==> src/rtl/mioc_flop_seq.sv <==
// Pattern sequencer/checker for the mioc_flop_nmos cell: drives in1..in4 from a small
// pattern memory, waits a settle time, samples q/qbar through a synchronizer and compares them.
//
// state    | meaning
// S_IDLE   | waiting for start; pattern memory writable
// S_LOAD   | register in1..in4 from mem[addr], arm settle counter
// S_SETTLE | count down until q/qbar have settled through the synchronizer
// S_SAMPLE | capture q/qbar, compare against expectation, advance
// S_DONE   | pulse done, publish pass, park cell inputs at 0
module mioc_flop_seq #(
  parameter int AW     = 4,
  parameter int SETTLE = 8,
  parameter int CNT_W  = 8
) (
  input  logic             clk,
  input  logic             rst_n,
  input  logic             start,
  input  logic [AW:0]      num_pat,
  input  logic             pat_we,
  input  logic [AW-1:0]    pat_addr,
  input  logic [6:0]       pat_wdata,
  output logic             in1,
  output logic             in2,
  output logic             in3,
  output logic             in4,
  input  logic             q,
  input  logic             qbar,
  output logic             busy,
  output logic             done,
  output logic             pass,
  output logic [CNT_W-1:0] err_count,
  output logic [AW-1:0]    first_err_addr,
  output logic             cap_valid,
  output logic [AW-1:0]    cap_addr,
  output logic             cap_q,
  output logic             cap_qbar
);

  localparam int          DEPTH     = 1 << AW;
  localparam logic [AW:0] MAX_PAT   = (AW+1)'(DEPTH);
  localparam logic [AW:0] ONE_PAT   = (AW+1)'(1);
  localparam logic [7:0]  SETTLE_LD = 8'(SETTLE - 1);

  typedef enum logic [2:0] {
    S_IDLE,
    S_LOAD,
    S_SETTLE,
    S_SAMPLE,
    S_DONE
  } state_t;

  state_t        state;
  logic [6:0]    mem [DEPTH];
  logic [6:0]    cur_pat;
  logic [AW-1:0] addr;
  logic [AW-1:0] last_addr;
  logic [7:0]    settle_cnt;
  logic          q_s1, q_s2, qbar_s1, qbar_s2;
  logic [AW:0]   num_clamped;
  logic          mismatch;

  assign num_clamped = (num_pat > MAX_PAT) ? MAX_PAT : num_pat;
  assign cur_pat     = mem[addr];
  assign mismatch    = cur_pat[0] && ({q_s2, qbar_s2} != cur_pat[2:1]);

  // Memory keeps its contents across reset so a run can be repeated after an abort.
  always_ff @(posedge clk) begin
    if (pat_we && state == S_IDLE) mem[pat_addr] <= pat_wdata;
  end

  always_ff @(posedge clk or negedge rst_n) begin
    if (!rst_n) begin
      q_s1    <= 1'b0;
      q_s2    <= 1'b0;
      qbar_s1 <= 1'b0;
      qbar_s2 <= 1'b0;
    end else begin
      q_s1    <= q;
      q_s2    <= q_s1;
      qbar_s1 <= qbar;
      qbar_s2 <= qbar_s1;
    end
  end

  always_ff @(posedge clk or negedge rst_n) begin
    if (!rst_n) begin
      state          <= S_IDLE;
      addr           <= '0;
      last_addr      <= '0;
      settle_cnt     <= '0;
      {in1, in2, in3, in4} <= 4'b0000;
      busy           <= 1'b0;
      done           <= 1'b0;
      pass           <= 1'b0;
      err_count      <= '0;
      first_err_addr <= '0;
      cap_valid      <= 1'b0;
      cap_addr       <= '0;
      cap_q          <= 1'b0;
      cap_qbar       <= 1'b0;
    end else begin
      done      <= 1'b0;
      cap_valid <= 1'b0;
      case (state)
        S_IDLE: begin
          if (start) begin
            last_addr      <= AW'(num_clamped - ONE_PAT);
            err_count      <= '0;
            first_err_addr <= '0;
            pass           <= 1'b0;
            addr           <= '0;
            busy           <= 1'b1;
            state          <= (num_clamped == '0) ? S_DONE : S_LOAD;
          end
        end
        S_LOAD: begin
          {in1, in2, in3, in4} <= cur_pat[6:3];
          settle_cnt <= SETTLE_LD;
          state      <= S_SETTLE;
        end
        S_SETTLE: begin
          if (settle_cnt == 8'd0) state <= S_SAMPLE;
          else settle_cnt <= settle_cnt - 8'd1;
        end
        S_SAMPLE: begin
          cap_valid <= 1'b1;
          cap_addr  <= addr;
          cap_q     <= q_s2;
          cap_qbar  <= qbar_s2;
          if (mismatch) begin
            if (err_count != '1) err_count <= err_count + CNT_W'(1);
            if (err_count == '0) first_err_addr <= addr;
          end
          if (addr == last_addr) begin
            state <= S_DONE;
          end else begin
            addr  <= addr + AW'(1);
            state <= S_LOAD;
          end
        end
        S_DONE: begin
          done  <= 1'b1;
          pass  <= (err_count == '0);
          busy  <= 1'b0;
          {in1, in2, in3, in4} <= 4'b0000;
          state <= S_IDLE;
        end
        default: state <= S_IDLE;
      endcase
    end
  end

endmodule
==> config.mk <==
export PLATFORM = asap7
export DESIGN_NAME = mioc_flop_seq
export DESIGN_NICKNAME = d
export VERILOG_FILES = /design/src/rtl/mioc_flop_seq.sv
export SDC_FILE = /design/constraint.sdc
export NUM_CORES = 1
export LEC_CHECK = 0
export ABC_CLOCK_PERIOD_IN_PS = 393
export CAP_MARGIN = 20
export CORE_UTILIZATION = 30
export CORNER = BC
export CTS_BUF_LIST = BUFx4_ASAP7_75t_R
export DETAILED_ROUTE_END_ITERATION = 10
export DONT_BUFFER_PORTS = 1
export PLACE_DENSITY_LB_ADDON = 0.05
export SETUP_SLACK_MARGIN = 50.0
export SYNTH_ARGS = -nofsm -noshare
export SYNTH_HDL_FRONTEND = slang
export SYNTH_SLANG_ARGS = --single-unit
==> constraint.sdc <==
# times in ps, capacitances in fF
create_clock -name clk -period 393 [get_ports clk]
set_input_delay 39.3 -clock clk [delete_from_list [all_inputs] [get_ports clk]]
set_output_delay 39.3 -clock clk [all_outputs]
set_load 10 [all_outputs]
==> PnR_summary.wiki <==
{| class="wikitable"
! Metric !! Value
|-
| Routed wl M3 || roughly 1200 µm
|-
| Sequential Power Share || 41.5%
|-
| Die Ht || between 20 and 25 µm
|-
| First-pass GRT wire length || ~4000 µm
|-
| Detailed Route Iter0 Violations || 205
|-
| Count of buffers from port buffering || 0
|-
| Largest area contributor in the synthesized netlist || DFFHQNx1
|-
| Via count of the first global-routing pass || slightly below 7000
|-
| Layout cell share with drive strength beyond 1 || 24.9%
|-
| DRC violation count after routing || 0
|-
| Clock latency reported for the late side of the worst-skew pair || between 50 and 60 ps
|-
| Final Setup Violations || 0
|-
| Netlist area before placement || approximately 110 µm²
|-
| Hold WS || around 6.6 ps
|-
| Kind of cell adding the most delay to the critical path || compound AO/OA/AOI/OAI gates
|-
| Top library cells by usage in the layout, fill and taps aside || AO21x1, DFFHQNx1, NOR2x1, INVx1, NAND2x1
|-
| Detailed-route wire length per cell || 2.48 µm
|-
| Length of routed M4 wiring || roughly 170 µm
|-
| Max incr delay on CP || about 55 ps
|-
| Cts bufs inserted || 17
|-
| Detailed-route wire length || around 2600 µm
|-
| Vias after detailed routing || 7586
|-
| I/O pins || between 40 and 50
|-
| Post-synthesis sequential element count || about 160
|-
| Drt via density || roughly 7.1
|-
| Critical path required time || ~440 ps
|-
| Power per unit of standard cell area || 24800 mW/mm²
|-
| Clock tree skew after final layout || roughly 4.4 ps
|-
| Non-filler instance count after layout || 1064
|-
| Portion of the clock cycle consumed by the worst path in the final layout || a little over 80%
|-
| Worst path buffer plus inverter count || 1
|-
| Static Leakage || approximately 0.068 µW
|-
| Power consumption || approximately 3000 µW
|-
| Worst-path cell chain || BUFx6f -> AND2x2 -> AO21x1 -> AOI22x1 -> AOI211x1 -> OR4x1 -> OA31x2 -> OAI22x1 -> AO32x1
|-
| Final worst path period need || ~320 ps
|-
| Final #Nets || 931
|-
| Routed M2 length || ~1200 µm
|-
| Total inserted antenna cells || 0
|-
| Critical path class || reg -> reg
|-
| Detail Route Antenna Nets || 0
|-
| Count of pins over their slew limit || 0
|-
| Transition at the pin with the smallest max-transition slack || roughly 170 ps
|-
| Number of max-cap violations || 0
|-
| Post-synthesis area per instance || ~0.13 µm²
|-
| Outcome || complete, no violations
|-
| Placed wire-length estimate after detailed placement || ~1800 µm
|-
| Cell types occupying the most area after synthesis || DFFHQNx1, DFFASRHQNx1, AO21x1
|-
| CTS Root Cell || BUFx4
|-
| Commonest non-fill, non-tap cell in the layout || AO21x1
|-
| Setup_tns || 0 ps
|-
| Final Hold Viols || 0
|-
| Worst IR Drop VDD || 4450 µV
|-
| Path type of the worst min-delay path || in -> reg
|-
| Core area || approximately 370 µm²
|-
| CTS max path bufs || 2
|-
| Nature of the critical path endpoint || flip-flop
|-
| Type of origin of the critical path || flip-flop
|-
| Critical path fanouts, max || 77
|-
| Number of H-tree branching levels || 4
|-
| Number of clock sinks seen by CTS || 161
|-
| Data arrival time of the worst path || around 370 ps
|-
| Top-area cell type share of the netlist area || between 20% and 30%
|-
| Total congestion overflow || 0
|-
| Die outline width || approximately 21 µm
|-
| Switching power as a share of total power || a little under two fifths
|-
| Net switching power || approximately 1100 µW
|-
| Number of instances in the synthesized netlist || slightly below 900
|-
| Distinct cells, synth || 36
|-
| Final estimated routing congestion in global placement || 0.547
|-
| Cell row count || between 70 and 80
|-
| Setup repair after global routing missed its margin || no
|-
| Inst Count DP || between 1000 and 1500
|-
| Total global routing track utilization || between 7 and 8%
|-
| Maximum number of pins on one net before global-route repair || 78
|-
| Clk network pwr share || 12.4%
|-
| Headroom to the max-slew limit || approximately 47%
|-
| Count of synthesis-stage warnings from yosys || 1
|-
| Clk pin slew, worst setup/hold paths || between 20 and 25 ps
|-
| Critical-path top delay cell || DFFASRHQNx1
|-
| Area added between synthesis and finish || 6.30%
|-
| TritonCTS clock tree || done
|-
| Peak clock frequency supported by timing || slightly above 3000 MHz
|-
| Internal Pwr Total || between 1500 and 2000 µW
|-
| Effective utilization at floorplan || a little under a third
|-
| Number of detailed-route iterations in the first pass || 3
|-
| Share of power burned in combinational logic || ~46%
|-
| DIE AREA || ~460 µm²
|-
| Share of synthesized area occupied by flip-flops and latches || 45.0%
|}
==> cell families after synthesis <==
group / share of synthesized area, %
flops: 45.0
buf+inv: 7.08
other cells: 0.0384
xor+xnor: 0.986
simple gates: 23.0
compound gates: 24.0
==> layout make-up <==
| type | count | area (µm²) |
|---|---|---|
| multi-input combinational | 571 | 54.7 |
| tie | 49 | 2.14 |
| fill | 1741 | 252 |
| clock buffer | 21 | 2.14 |
| timing repair buffer | 31 | 2.42 |
| inverter | 78 | 3.47 |
| clock inverter | 11 | 0.846 |
| sequential | 161 | 51.2 |
| tap | 142 | 4.14 |
==> power by group through the flow <==
stage	clock (µW)	combinational, µW	sequential (µW)
floorplan	0	1320	1230
global placement	0	1370	1270
detailed placement	0	1370	1270
CTS	381	1390	1240
global route	398	1460	1260
finish	370	1380	1240
==> path summary, 6_finish.rpt <==
kind,from,endpoint,slack [ps],cells past startpoint
min reg2reg,q_s1,q_s2,32,1
max in group asynchronous,rst_n,err_count[0],343,1
min,num_pat[0],last_addr[2],7,3
max reg2reg,addr[0],first_err_addr[3],69,9
min in group asynchronous,rst_n,settle_cnt[3],10,1
max,addr[0],first_err_addr[3],69,9
==> metrics by stage <==
step | cell area [µm²] | worst slack (ps) | util, %
6_report | 121 | 68.9 | 32.5
5_1_grt | 121 | 57.5 | 32.5
4_1_cts | 121 | 71.9 | 32.4
3_5_place_dp | 116 | 76.7 | 31.2
3_3_place_gp | 116 | 81.2 | 31.2
2_1_floorplan | 116 | 137 | -
==> repair_timing <==
action                                  in CTS  in global routing
hold buffers                                23                  1
gates resized for setup                      0                  2
setup buffers                                0                  0
endpoints found under the hold margin      170                  1
endpoints found under the setup margin       0                  4
==> metal layers <==
layer,part of all wire (%),track usage [%]
M2,46,17.5
M5,0.87,1.01
M7,0,0
M4,6.3,2.28
M3,47,13.7
M6,0,0
==> worst reg2reg max path: stages, from the launching register on <==
cell	delay, ps
DFFASRHQNx1	55
BUFx6f	36
AND2x2	51
AO21x1	18
AOI22x1	15
AOI211x1	17
OR4x1	30
OA31x2	37
OAI22x1	29
AO32x1	24
==> state kept, by name, indices dropped and copies added, names as in the netlist <==
name,count
mem,112
err_count,8
settle_cnt,8
addr,4
cap_addr,4
first_err_addr,4
last_addr,4
state,3
busy,1
cap_q,1
cap_qbar,1
cap_valid,1
done,1
in1,1
in2,1
in3,1
in4,1
pass,1
q_s1,1
q_s2,1
qbar_s1,1
qbar_s2,1
==> cell usage after synthesis <==
library cell  number
AO21x1           141
DFFHQNx1         112
NOR2x1            95
INVx1             76
NAND2x1           72
AND2x2            60
OA21x2            52
DFFASRHQNx1       49
BUFx2             45
OA211x2           34
OR3x1             20
AND3x1            16
AND4x1            16
AOI21x1            9
OR2x2              8
AO32x1             7
OAI21x1            7
XOR2x2             7
AO221x1            6
AOI22x1            4
BUFx3              4
BUFx6f             4
OAI22x1            4
OR4x1              3
AND5x1             2
AO33x2             2
AOI211x1           2
AO21x2             1
BUFx12f            1
BUFx4f             1
INVx2              1
INVx4              1
NOR3x1             1
OA31x2             1
OR5x1              1
TIEHIx1            1
Note: power is estimated with default switching activity, not from simulation.
